**config.mk**
```make
export PLATFORM = asap7
export DESIGN_NAME = fifo_ctrl
export DESIGN_NICKNAME = d
export VERILOG_FILES = /design/src/rtl/fifo_pkg.sv /design/src/rtl/fifo_ctrl_memory.sv /design/src/rtl/fifo_ctrl.sv
export SDC_FILE = /design/constraint.sdc
export NUM_CORES = 1
export LEC_CHECK = 0
export BUFFER_PORTS_ARGS = -buffer_cell BUFx2_ASAP7_75t_R
export CAP_MARGIN = 20
export CORE_ASPECT_RATIO = 1.75
export CORE_MARGIN = 1.5
export CORE_UTILIZATION = 47
export CORNER = WC
export CTS_CLUSTER_SIZE = 30
export DETAILED_ROUTE_END_ITERATION = 12
export PLACE_DENSITY = 0.71
export SLEW_MARGIN = 15
export SYNTH_ARGS = -nofsm -noshare
export SYNTH_HDL_FRONTEND = slang
export SYNTH_HIERARCHICAL = 1
export SYNTH_MINIMUM_KEEP_SIZE = 0
export SYNTH_SLANG_ARGS = --single-unit
```
**constraint.sdc**
```tcl
# times in ps, capacitances in fF
create_clock -name clk -period 890 [get_ports clk]
set_input_delay 0 -clock clk [delete_from_list [all_inputs] [get_ports clk]]
set_output_delay 0 -clock clk [all_outputs]
set_load 5 [all_outputs]
```
**src/rtl/fifo_pkg.sv**
```systemverilog
// Shared sizing for the FIFO controller and its RAM: data width, address width, depth, capacity.
package fifo_pkg;
    localparam int DW       = 8;
    localparam int AW       = 4;
    localparam int DEPTH    = 2 ** AW;
    localparam int CAPACITY = DEPTH + 1;
endpackage

```
**src/rtl/fifo_ctrl_memory.sv**
```systemverilog
// Simple dual-port RAM, registered read with enable, write-first on address collision.
// One-cycle read latency; read register holds while r_en_i=0; contents are never reset.
module fifo_ctrl_memory import fifo_pkg::*; #(
    parameter int MDW = fifo_pkg::DW,
    parameter int MAW = fifo_pkg::AW
) (
    input  logic           clk_i,
    input  logic           w_en_i,
    input  logic [MAW-1:0] w_addr_i,
    input  logic [MDW-1:0] w_data_i,
    input  logic           r_en_i,
    input  logic [MAW-1:0] r_addr_i,
    output logic [MDW-1:0] r_data_o
);

    logic [MDW-1:0] mem_q [2**MAW];
    logic [MDW-1:0] r_data_q;

    always_ff @(posedge clk_i) begin
        if (w_en_i) begin
            mem_q[w_addr_i] <= w_data_i;
        end
        if (r_en_i) begin
            r_data_q <= (w_en_i && (w_addr_i == r_addr_i)) ? w_data_i : mem_q[r_addr_i];
        end
    end

    assign r_data_o = r_data_q;

endmodule

```
**src/rtl/fifo_ctrl.sv**
```systemverilog
// FIFO controller: 16-entry RAM plus one output register (17 entries); push-to-out_valid latency 2 cycles.
// in_ready drops when the RAM holds 16 words or flush is high; out_data holds while out_ready=0.
module fifo_ctrl import fifo_pkg::*; #(
    parameter int DW = fifo_pkg::DW,
    parameter int AW = fifo_pkg::AW
) (
    input  logic          clk,
    input  logic          rst,
    input  logic          flush,
    input  logic          in_valid,
    input  logic [DW-1:0] in_data,
    output logic          in_ready,
    output logic          out_valid,
    output logic [DW-1:0] out_data,
    input  logic          out_ready,
    output logic [AW:0]   level
);

    localparam logic [AW:0]   RAM_FULL = {1'b1, {AW{1'b0}}};
    localparam logic [AW:0]   CNT_ONE  = {{AW{1'b0}}, 1'b1};
    localparam logic [AW-1:0] PTR_ONE  = {{(AW-1){1'b0}}, 1'b1};

    logic [AW-1:0] wr_ptr_q, wr_ptr_d;
    logic [AW-1:0] rd_ptr_q, rd_ptr_d;
    logic [AW:0]   ram_cnt_q, ram_cnt_d;
    logic [AW:0]   level_q, level_d;
    logic          out_valid_q, out_valid_d;
    logic          push, pop, rd_en;

    assign in_ready = (ram_cnt_q < RAM_FULL) && !flush;
    assign push     = in_valid && in_ready;
    assign pop      = out_valid_q && out_ready && !flush;
    // Refill the output register whenever it is empty or being drained this cycle.
    assign rd_en    = (ram_cnt_q != '0) && !flush && (!out_valid_q || pop);

    always_comb begin
        wr_ptr_d    = wr_ptr_q;
        rd_ptr_d    = rd_ptr_q;
        ram_cnt_d   = ram_cnt_q;
        out_valid_d = out_valid_q;
        if (flush) begin
            wr_ptr_d    = '0;
            rd_ptr_d    = '0;
            ram_cnt_d   = '0;
            out_valid_d = 1'b0;
        end else begin
            if (push)  wr_ptr_d = wr_ptr_q + PTR_ONE;
            if (rd_en) rd_ptr_d = rd_ptr_q + PTR_ONE;
            if (push && !rd_en) begin
                ram_cnt_d = ram_cnt_q + CNT_ONE;
            end else if (!push && rd_en) begin
                ram_cnt_d = ram_cnt_q - CNT_ONE;
            end
            if (rd_en) begin
                out_valid_d = 1'b1;
            end else if (pop) begin
                out_valid_d = 1'b0;
            end
        end
        level_d = ram_cnt_d + {{AW{1'b0}}, out_valid_d};
    end

    always_ff @(posedge clk or posedge rst) begin
        if (rst) begin
            wr_ptr_q    <= '0;
            rd_ptr_q    <= '0;
            ram_cnt_q   <= '0;
            out_valid_q <= 1'b0;
            level_q     <= '0;
        end else begin
            wr_ptr_q    <= wr_ptr_d;
            rd_ptr_q    <= rd_ptr_d;
            ram_cnt_q   <= ram_cnt_d;
            out_valid_q <= out_valid_d;
            level_q     <= level_d;
        end
    end

    assign out_valid = out_valid_q;
    assign level     = level_q;

    fifo_ctrl_memory #(
        .MDW (DW),
        .MAW (AW)
    ) u_memory (
        .clk_i    (clk),
        .w_en_i   (push),
        .w_addr_i (wr_ptr_q),
        .w_data_i (in_data),
        .r_en_i   (rd_en),
        .r_addr_i (rd_ptr_q),
        .r_data_o (out_data)
    );

endmodule

```
==> results of run 1 <==
==> power groups by stage <==
stage	sequential [W]	clock, W	combinational (W)
2_1_floorplan	0.000210	0	0.000155
3_3_place_gp	0.000215	0	0.000161
3_5_place_dp	0.000215	0	0.000162
4_1_cts	0.000210	0.000158	0.000165
5_1_grt	0.000212	0.000163	0.000173
6_report	0.000210	0.000156	0.000166
==> worst paths after layout <==
check / start / end / slack (ps) / cells past startpoint
worst min-delay path: rst / level[2]$_DFF_PP0_ / 5 / 6
worst min register to register: u_memory/mem_q[1][0]$_DFFE_PP_ / u_memory/mem_q[1][0]$_DFFE_PP_ / 97 / 2
max in group asynchronous: rst / ram_cnt_q[4]$_DFF_PP0_ / 833 / 6
worst max-delay path: ram_cnt_q[4]$_DFF_PP0_ / u_memory/mem_q[6][6]$_DFFE_PP_ / 177 / 8
min in group clk: out_ready / out_valid$_DFF_PP0_ / 14 / 7
worst max register to register: ram_cnt_q[4]$_DFF_PP0_ / u_memory/mem_q[6][6]$_DFFE_PP_ / 177 / 8
==> layout make-up <==
type / instances / area share [%]
Multi-Input combinational cell: 564 / 46.2
Sequential cell: 155 / 38.7
Timing Repair Buffer: 71 / 4.33
Clock buffer: 25 / 4.16
Tap cell: 148 / 3.57
Inverter: 50 / 1.88
Tie cell: 19 / 0.687
Clock inverter: 7 / 0.470
==> cell families after synthesis <==
logic type                 synth area share [%]
AOI/OAI and AO/OA                          23.6
xor gates and xnor gates                   2.19
adders and majority gates                 0.118
buffers and inverters                      7.63
DFF                                        42.1
other                                    0.0393
and+or+nand+nor                            24.3
==> state kept, by name (all words and copies together) (netlist names) <==
name and count:
u_memory/mem_q 128, u_memory/r_data_o 8, level 5, ram_cnt_q 5
rd_ptr_q 4, wr_ptr_q 4, out_valid 1
==> critical path, delay by kind of cell (launching register included) <==
kind	cells	cell delay, ps
compound gates	1	39
flops	1	121
buf+inv	3	188
simple gates	4	337
==> per-stage QoR <==
step	utilization, %	hold WS (ps)	cells
CTS	52.1	0.752	1036
global route	52.2	4.06	1039
floorplan	-	12.7	859
global placement	48.5	48.5	967
finish	52.2	5.39	1039
detailed placement	48.5	47.4	967
==> timing repair <==
action                    in CTS  in global routing
hold endpoints to repair     157                  3
setup buffers                  0                  0
gates resized for setup        0                  0
hold buffers                  37                  3
==> Yosys cell counts, drive strengths merged <==
cell type	instances
DFFASRHQN	19
OA31	6
DFFHQN	136
NOR3	3
AND4	7
AO32	2
OR5	3
INV	50
OR4	9
AND2	61
AO22	1
NAND2	89
AND3	20
MAJ	1
AO221	1
BUF	71
XNOR2	11
OAI21	1
AOI21	10
AND5	5
OR2	11
XOR2	4
AOI221	1
NOR2	67
AO33	1
OA211	18
NAND3	2
AOI22	18
OR3	19
AO21	111
OA21	82
TIEHI	1
==> layer usage <==
layer	wire length [um]	track usage [%]	vias up
M5	32	1.93	0
M2	812	16.4	4050
M4	131	2.14	24
M6	0	0	0
M3	1160	17.2	281
M7	0	0	-
M1	-	-	2873
==> summary.md, run 1 <==
| Metric | Value |
|---|---|
| Top post-synthesis cells by area | DFFHQNx1 (36%), AO21x1 (8.6%), OA21x2 (7.5%) |
| Clock power share | between 20% and 30% |
| Antenna viol nets, final | 0 |
| Clk slew on worst S/H paths | 23 ps |
| Post-detail-place hpwl | 1.40 mm |
| Pint | about 0.00037 W |
| Global-route wire length before repair | 3.33 mm |
| Synth Area per Inst | approximately 0.13 um^2 |
| Placer congestion estimate | roughly 0.53 |
| Finish-stage setup viols | 0 |
| Final wirelength | between 2 and 2.5 mm |
| GRT Residual Overflow | 0 |
| Place WS | around 190 ps |
| Clock Latency Late Sink | 127 ps |
| Yosys top cell by area | DFFHQNx1 |
| Run status | finished clean |
| Residual DRC | 0 |
| Switching power | 0.000163 W |
| Kind of critical path | flop to flop |
| Max rail drop VDD | roughly 0.0015 V |
| Seq/Total Area, Yosys | between 40 and 50% |
| Post-Route Setup TNS | 0 ps |
| Number of global-route vias before repair | ~6400 |
| Highest clock rate | around 1400 MHz |
| Avg WL per Cell | around 2.1 um |
| Vert. Die Dim | ~23 um |
| Worst Setup Start Kind | flop |
| RSZ-0062 raised after global routing | no |
| Die W | 14.6 um |
| Post-synth top area share | 35.6% |
| Synth unique cells | 47 |
| Routed vias | 7228 |
| Clk sinks | between 150 and 200 |
| Worst path cell trace | INVx1 > OR3x1 > INVx1 > INVx1 > OR3x1 > OR3x1 > NAND2x1 > OA21x2 |
| IO Count | 28 |
| GRT Util Overall | 7.78% |
| Clock Root Buffer | BUFx4 |
| Ratio of final minimum period to clock period | 80.1% |
| DR pass1 iterations | 3 |
| CP Data Arrival Time | between 800 and 900 ps |
| Synth Register Bits | 155 |
| Final Power | between 0.0005 and 0.0006 W |
| CORE AREA | roughly 230 um^2 |
| Post-synthesis cell area | 111 um^2 |
| Most frequent cells in the layout | DFFHQNx1 (136), AO21x1 (110), NAND2x1 (88) |
| DRT iter0 DRCs | ~140 |
| Slew headroom | a little over a quarter |
| # port buffers | 27 |
| Final Skew | 8.91 ps |
| Bufs on Longest Clock Path | 2 |
| Synth warn | 33 |
| Htree depth | 4 |
| Dpl cell area | between 100 and 150 um^2 |
| Initial Util | roughly 48% |
| P&R area growth vs syn | 8.74% |
| Die area | roughly 340 um^2 |
| Final Max Tran Viols | 0 |
| Worst slew pin tran | around 230 ps |
| Final hold violations | 0 |
| Data required time of the worst path | 992 ps |
| Maxcap violations | 0 |
| Share of post-route cells with drive strength above 1 | around 34% |
| Combinational cell fraction of total power | a little under a third |
| Vias per cell | between 6 and 7 |
| Net Sw Frac | 30.6% |
| Post-route cell area | approximately 120 um^2 |
| Setup ws final | between 150 and 200 ps |
| Largest stage delay on the critical path | between 100 and 150 ps |
| # rows | 74 |
| # diodes | 0 |
| Most common cell after layout, fill and taps aside | DFFHQNx1 |
| CP Capture Type | flop |
| Worst hold-check path type | input port to asynchronous set/reset pin |
| Power share of the sequential group | 39.5% |
| Area of the multi-input gates | between 50 and 60 um^2 |
| Leakage | between 1000 and 1500 nW |
| Largest net degree at the start of global routing | slightly above 40 |
| Mapped Cells | about 840 |
| Final #Nets | ~890 |
| Filler instances | roughly 1200 |
| CTS tree | built |
| Crit-path slowest cell | DFFASRHQNx1 |
| Num CTS Buffers | 17 |
| CP Max Fanout | 16 |
| Power Density | 4400 nW/um^2 |
| Min Clock Period, post-route | around 710 ps |
| Storage element area | 46.9 um^2 |
No activity file was read; power rests on OpenSTA's default activity.
==> run 2, diff against run 1 <==
--- a/config.mk
+++ b/config.mk
@@ -13,7 +13,7 @@
 export CORNER = WC
 export CTS_CLUSTER_SIZE = 30
 export DETAILED_ROUTE_END_ITERATION = 12
-export PLACE_DENSITY = 0.71
+export PLACE_DENSITY = 0.74
 export SLEW_MARGIN = 15
 export SYNTH_ARGS = -nofsm -noshare
 export SYNTH_HDL_FRONTEND = slang
==> constraint.sdc (replaced) <==
# times in ps, capacitances in fF
create_clock -name clk -period 650 [get_ports clk]
set_input_delay 0 -clock clk [delete_from_list [all_inputs] [get_ports clk]]
set_output_delay 0 -clock clk [all_outputs]
set_load 5 [all_outputs]
==> run 2 against run 1 <==
Net effect: routed wire length fell by 3.0%; fmax rose by 15%; register-to-register slack lost 150 ps; critical path depth is the same; sequential share of layout area is 0.23 points higher; non-clock buffer count did not move; global-route usage decreased by 0.090 points; power is 32% higher; worst setup slack lost 150 ps; critical path type unchanged; largest cell class unchanged; largest power group unchanged.
==> summary.md, run 2 (synthesized netlist as in run 1, its figures left out) <==
| Metric | Value |
|---|---|
| Crit path buf inv count | 3 (unchanged) |
| Num CTS Buffers | 17 (unchanged) |
| Final Skew | 8.23 ps (was 8.91 ps) |
| Bufs on Longest Clock Path | 2 (unchanged) |
| Hold Buf Count CTS | 37 (unchanged) |
| Crit-path slowest cell | DFFASRHQNx1 (unchanged) |
| Family with the most delay on the worst path | simple AND/OR/NAND/NOR gates (unchanged) |
| Largest stage delay on the critical path | 123 ps (was 121 ps) |
| Initial Util | 48.0% (unchanged) |
| Final Max Tran Viols | 0 (unchanged) |
| Worst Setup Start Kind | flop (unchanged) |
| Power Density | 5840 nW/um^2 (was 4400 nW/um^2) |
| Finish-stage setup viols | 0 (unchanged) |
| Post-Route Setup TNS | 0 ps (unchanged) |
| Antenna viol nets, final | 0 (unchanged) |
| CORE AREA | 232 um^2 (unchanged) |
| Routed vias | 7313 (was 7228) |
| Final hold violations | 0 (unchanged) |
| Largest net degree at the start of global routing | 73 (was 41) |
| Run status | finished clean (unchanged) |
| # resized after CTS | 0 (unchanged) |
| CTS tree | built (unchanged) |
| Number of global-route vias before repair | 6672 (was 6437) |
| Biggest register | u_memory/mem_q (unchanged) |
| Highest clock rate | 1620 MHz (was 1400 MHz) |
| Leakage | 1480 nW (was 1490 nW) |
| Worst slew pin tran | 237 ps (was 235 ps) |
| Clk sinks | 155 (unchanged) |
| Clk slew on worst S/H paths | 23 ps (about the same) |
| Share of post-route cells with drive strength above 1 | 34.2% (was 34.3%) |
| Die area | 342 um^2 (unchanged) |
| Setup ws final | 31.7 ps (was 177 ps) |
| Die W | 14.6 um (unchanged) |
| Min Clock Period, post-route | 618 ps (was 713 ps) |
| Place WS | 44.5 ps (was 190 ps) |
| Slew headroom | 26.0% (was 26.6%) |
| Global-route wire length before repair | 3.33 mm (about the same) |
| Max FFs per register | 128 (unchanged) |
| DR pass1 iterations | 4 (was 3) |
| Data required time of the worst path | 753 ps (was 992 ps) |
| IO Count | 28 (unchanged) |
| Most common cell after layout, fill and taps aside | DFFHQNx1 (unchanged) |
| Maxcap violations | 0 (unchanged) |
| Avg WL per Cell | 1.99 um (was 2.05 um) |
| Worst path cell trace | INVx1 > OR3x1 > INVx1 > INVx1 > OR3x1 > OR3x1 > NAND2x1 > OA21x2 (unchanged) |
| # diodes | 0 (unchanged) |
| Final #Nets | 891 (unchanged) |
| P&R area growth vs syn | 8.10% (was 8.74%) |
| Post-detail-place hpwl | 1.37 mm (was 1.40 mm) |
| RSZ-0062 raised after global routing | no (unchanged) |
| Vert. Die Dim | 23.4 um (unchanged) |
| # port buffers | 27 (unchanged) |
| # rows | 74 (unchanged) |
| Post-CTS Setup Bufs | 0 (unchanged) |
| DRT iter0 DRCs | 140 (was 143) |
| CP Max Fanout | 16 (unchanged) |
| Most frequent cells in the layout | DFFHQNx1 (136), AO21x1 (110), NAND2x1 (88) (unchanged) |
| Worst hold-check path type | input port to asynchronous set/reset pin (unchanged) |
| Final wirelength | 2.07 mm (was 2.13 mm) |
| Clock Root Buffer | BUFx4 (unchanged) |
| Placer congestion estimate | 0.537 (was 0.526) |
| CP Capture Type | flop (unchanged) |
| Reg2Reg Setup Slack | 32 ps (was 177 ps) |
| Clock Latency Late Sink | 126 ps (was 127 ps) |
| GRT Util Overall | 7.69% (was 7.78%) |
| CP Data Arrival Time | 721 ps (was 815 ps) |
| Ratio of final minimum period to clock period | 95.1% (was 80.1%) |
| Max rail drop VDD | 0.00193 V (was 0.00146 V) |
| Htree depth | 4 (unchanged) |
| GRT Residual Overflow | 0 (unchanged) |
| Residual DRC | 0 (unchanged) |
| Kind of critical path | flop to flop (unchanged) |
| Vias per cell | 7.04 (was 6.96) |
==> run 2: cell count changes in the layout (fill, tap and decap cells not counted), sizes merged <==
cell	previous run	this run
INV	57	56
BUF	96	97
==> run 2: cell type report <==
| cell class | instances | area, um^2 |
|---|---|---|
| tap | 148 | 4.32 |
| inverter | 50 | 2.27 |
| clock buffer | 26 | 4.46 |
| fill | 1153 | 112 |
| clock inverter | 6 | 0.408 |
| timing repair buffer | 71 | 5.25 |
| multi-input combinational | 564 | 55.9 |
| tie | 19 | 0.831 |
| sequential | 155 | 46.9 |
==> run 2: tightest hold or removal path: stages <==
cell   delay [ps]
BUFx2          23
BUFx2          27
BUFx2          26
BUFx2          26
INVx1          10
BUFx2          65
==> run 2: worst paths after layout <==
check                                                from                             end  cells past startpoint
setup reg to reg                   ram_cnt_q[4]$_DFF_PP0_  u_memory/mem_q[0][0]$_DFFE_PP_                      8
hold reg to reg            u_memory/mem_q[1][3]$_DFFE_PP_  u_memory/mem_q[1][3]$_DFFE_PP_                      2
min in group clk                               in_data[2]  u_memory/r_data_o[2]$_DFFE_PP_                      5
max in group asynchronous                             rst              level[1]$_DFF_PP0_                      6
hold / removal                                        rst              level[3]$_DFF_PP0_                      6
setup / recovery                   ram_cnt_q[4]$_DFF_PP0_  u_memory/mem_q[0][0]$_DFFE_PP_                      8
==> run 2: metrics by stage <==
| step | utilization, % | cell area (um^2) | std cells | total power (W) | hold WS (ps) |
|---|---|---|---|---|---|
| 4_1_cts | 51.9 | 120 | 1039 | 0.000706 | 1.07 |
| 2_1_floorplan | - | 112 | 859 | 0.000499 | 12.7 |
| 6_report | 51.9 | 120 | 1039 | 0.000703 | 4.07 |
| 3_3_place_gp | 48.6 | 113 | 970 | 0.000515 | 47.2 |
| 3_5_place_dp | 48.6 | 113 | 970 | 0.000516 | 48.7 |
| 5_1_grt | 51.9 | 120 | 1039 | 0.000725 | 1.41 |
==> run 2: report_power, final <==
group | switching, W | internal [W]
clock network | 0.0000793 | 0.000110
logic | 0.000118 | 0.000110
registers | 0.0000200 | 0.000265
total | 0.000217 | 0.000484
==> run 2: per-layer routing <==
layer | vias to the layer above | track usage (%) | routed length (um) | part of all wire [%]
M1 | 2871 | - | - | -
M4 | 48 | 1.99 | 125 | 6.0
M6 | 0 | 0 | 0 | 0
M2 | 4082 | 16.0 | 780 | 38
M5 | 0 | 2.69 | 72 | 3.5
M3 | 312 | 16.7 | 1090 | 53
M7 | - | 0 | 0 | 0
==> run 3, diff against run 2 <==
--- a/config.mk
+++ b/config.mk
@@ -9,11 +9,11 @@
 export CAP_MARGIN = 20
 export CORE_ASPECT_RATIO = 1.75
 export CORE_MARGIN = 1.5
-export CORE_UTILIZATION = 47
+export CORE_UTILIZATION = 25
 export CORNER = WC
 export CTS_CLUSTER_SIZE = 30
 export DETAILED_ROUTE_END_ITERATION = 12
-export PLACE_DENSITY = 0.74
+export PLACE_DENSITY = 0.49
 export SLEW_MARGIN = 15
 export SYNTH_ARGS = -nofsm -noshare
 export SYNTH_HDL_FRONTEND = slang
==> run 3 against run 2 <==
Net effect: worst hold slack improved by 0.91 ps; power rose by 16%; critical path type unchanged; first-iteration DRC count rose by 21%; sequential share of layout area fell by 1.8 points; critical path depth did not move; sequential power barely moved.
==> summary.md, run 3 (synthesized netlist as in run 1, its figures left out) <==
| Metric | Value |
|---|---|
| # diodes | 0 (unchanged) |
| GRT Util Overall | 5.18% (was 7.69%) |
| Area of the multi-input gates | 55.9 um^2 (unchanged) |
| Final Max Tran Viols | 0 (unchanged) |
| Clk sinks | 155 (unchanged) |
| M4 Wirelength | 111 um (was 125 um) |
| Clock Latency Late Sink | 117 ps (was 126 ps) |
| Max rail drop VDD | 0.00267 V (was 0.00193 V) |
| Leakage | 1580 nW (was 1480 nW) |
| DR pass1 iterations | 4 (unchanged) |
| Worst hold-check path type | input port to asynchronous set/reset pin (unchanged) |
| Die W | 18.9 um (was 14.6 um) |
| Finish-stage setup viols | 0 (unchanged) |
| # resized after CTS | 0 (unchanged) |
| Final wirelength | 2.52 mm (was 2.07 mm) |
| CORE AREA | 439 um^2 (was 232 um^2) |
| Initial Util | 25.4% (was 48.0%) |
| Number of global-route vias before repair | 6492 (was 6672) |
| GRT busiest layer | M3 (unchanged) |
| Vert. Die Dim | 30.9 um (was 23.4 um) |
| Kind of critical path | flop to flop (unchanged) |
| Worst Setup Start Kind | flop (unchanged) |
| Share of post-route cells with drive strength above 1 | 34.6% (was 34.2%) |
| Vias per cell | 6.61 (was 7.04) |
| RSZ-0062 raised after global routing | no (unchanged) |
| CP startpoint | ram_cnt_q[4]$_DFF_PP0_ (unchanged) |
| Ratio of final minimum period to clock period | 84.9% (was 95.1%) |
| Final #Nets | 895 (was 891) |
| Largest net degree at the start of global routing | 73 (unchanged) |
| Final Skew | 11.3 ps (was 8.23 ps) |
| Global-route wire length before repair | 3.76 mm (was 3.33 mm) |
| CTS tree | built (unchanged) |
| Clk slew on worst S/H paths | 21 ps (was 23 ps) |
| Avg WL per Cell | 2.30 um (was 1.99 um) |
| M2 wire length | 979 um (was 780 um) |
| Post-detail-place hpwl | 1.65 mm (was 1.37 mm) |
| P&R area growth vs syn | 13.3% (was 8.10%) |
| Filler instances | 1975 (was 1153) |
| Min Clock Period, post-route | 552 ps (was 618 ps) |
| # rows | 102 (was 74) |
| M2 usage | 10.6% (was 16.0%) |
| Die area | 586 um^2 (was 342 um^2) |
| Num CTS Buffers | 17 (unchanged) |
| IO Count | 28 (unchanged) |
| Residual DRC | 0 (unchanged) |
| Bufs on Longest Clock Path | 2 (unchanged) |
| DRT iter0 DRCs | 170 (was 140) |
| Antenna viol nets, final | 0 (unchanged) |
| Storage element area | 46.9 um^2 (unchanged) |
| Data required time of the worst path | 739 ps (was 753 ps) |
| # port buffers | 27 (unchanged) |
| Maxcap violations | 0 (unchanged) |
| CP Data Arrival Time | 641 ps (was 721 ps) |
| Final hold slack | 4.99 ps (was 4.07 ps) |
| M3 Resource Use GR | 11.5% (was 16.7%) |
| Highest clock rate | 1810 MHz (was 1620 MHz) |
| Max FFs per register | 128 (unchanged) |
| Wire length on M3 | 1.37 mm (was 1.09 mm) |
| Post-Route Setup TNS | 0 ps (unchanged) |
| Most common cell after layout, fill and taps aside | DFFHQNx1 (unchanged) |
| Placer congestion estimate | 0.529 (was 0.537) |
| GR Util M4 | 1.30% (was 1.99%) |
| Power Density | 6460 nW/um^2 (was 5840 nW/um^2) |
| Biggest register | u_memory/mem_q (unchanged) |
| Slew headroom | 19.4% (was 26.0%) |
| Routed vias | 7260 (was 7313) |
| Clock Root Buffer | BUFx8 (was BUFx4) |
| Most frequent cells in the layout | DFFHQNx1 (136), AO21x1 (110), NAND2x1 (88) (unchanged) |
| Run status | finished clean (unchanged) |
| GRT Residual Overflow | 0 (unchanged) |
| CP Capture Type | flop (unchanged) |
| Final hold violations | 0 (unchanged) |
| CP Max Fanout | 16 (unchanged) |
| Worst slew pin tran | 258 ps (was 237 ps) |
| RR Startpoint | ram_cnt_q[4]$_DFF_PP0_ (unchanged) |
| Htree depth | 4 (unchanged) |
[run 3: cell count changes in the layout (fill, tap and decap cells not counted), sizes merged]
cell	change
BUF	+2
CKINVDC	+2
INV	-1
[run 3: layout make-up]
| class | count | area share (%) |
|---|---|---|
| clock buffers | 24 | 5.76 |
| clock inverters | 7 | 0.902 |
| inverters | 50 | 1.80 |
| multi-input cells | 564 | 44.3 |
| flip-flops and latches | 155 | 37.2 |
| well taps | 204 | 4.72 |
| tie cells | 19 | 0.659 |
| repair buffers | 75 | 4.66 |
[run 3: routing by layer]
metal / vias to the layer above / part of all wire [%]
M7: - / 0
M1: 2877 / -
M5: 0 / 2.6
M4: 33 / 4.4
M2: 4125 / 39
M6: 0 / 0
M3: 225 / 54
[run 3: stage by stage]
stage                     cell area, um^2  utilization (%)  setup slack [ps]  power, W  cells
final                                 126             28.7              98.4  0.000814   1098
after floorplan                       112                -              82.9  0.000499    859
after detailed placement              115             26.2              92.4  0.000522   1034
after CTS                             126             28.6              92.5  0.000820   1094
after global placement                115             26.2               104  0.000521   1032
after global routing                  126             28.7              79.5  0.000839   1098
[run 3: final timing paths]
path | endpoint | slack [ps] | cells after the start
min reg2reg | u_memory/mem_q[5][0]$_DFFE_PP_ | 97 | 2
max in group asynchronous | ram_cnt_q[1]$_DFF_PP0_ | 570 | 7
min in group clk | out_valid$_DFF_PP0_ | 5 | 6
max reg2reg | u_memory/mem_q[2][5]$_DFFE_PP_ | 98 | 8
min | level[4]$_DFF_PP0_ | 5 | 6
max | u_memory/mem_q[2][5]$_DFFE_PP_ | 98 | 8
[run 3: what timing repair did]
| item | CTS | global route |
|---|---|---|
| endpoints found under the hold margin | 155 | 0 |
| setup buffers | 0 | 0 |
| hold buffers | 29 | 0 |
[run 3: where the power goes]
part	internal (W)	switching, W	leakage [nW]	total (W)
sequential	0.000265	0.0000187	489	0.000284
clock	0.000194	0.000103	171	0.000297
combinational	0.000111	0.000121	917	0.000233
[run 3: worst max-delay path, stage by stage, from the launching register on]
cell	delay, ps
DFFASRHQNx1	86
INVx1	24
OR3x1	48
INVx1	43
INVx1	38
OR3x1	63
OR3x1	127
NAND2x1	43
OA21x2	39
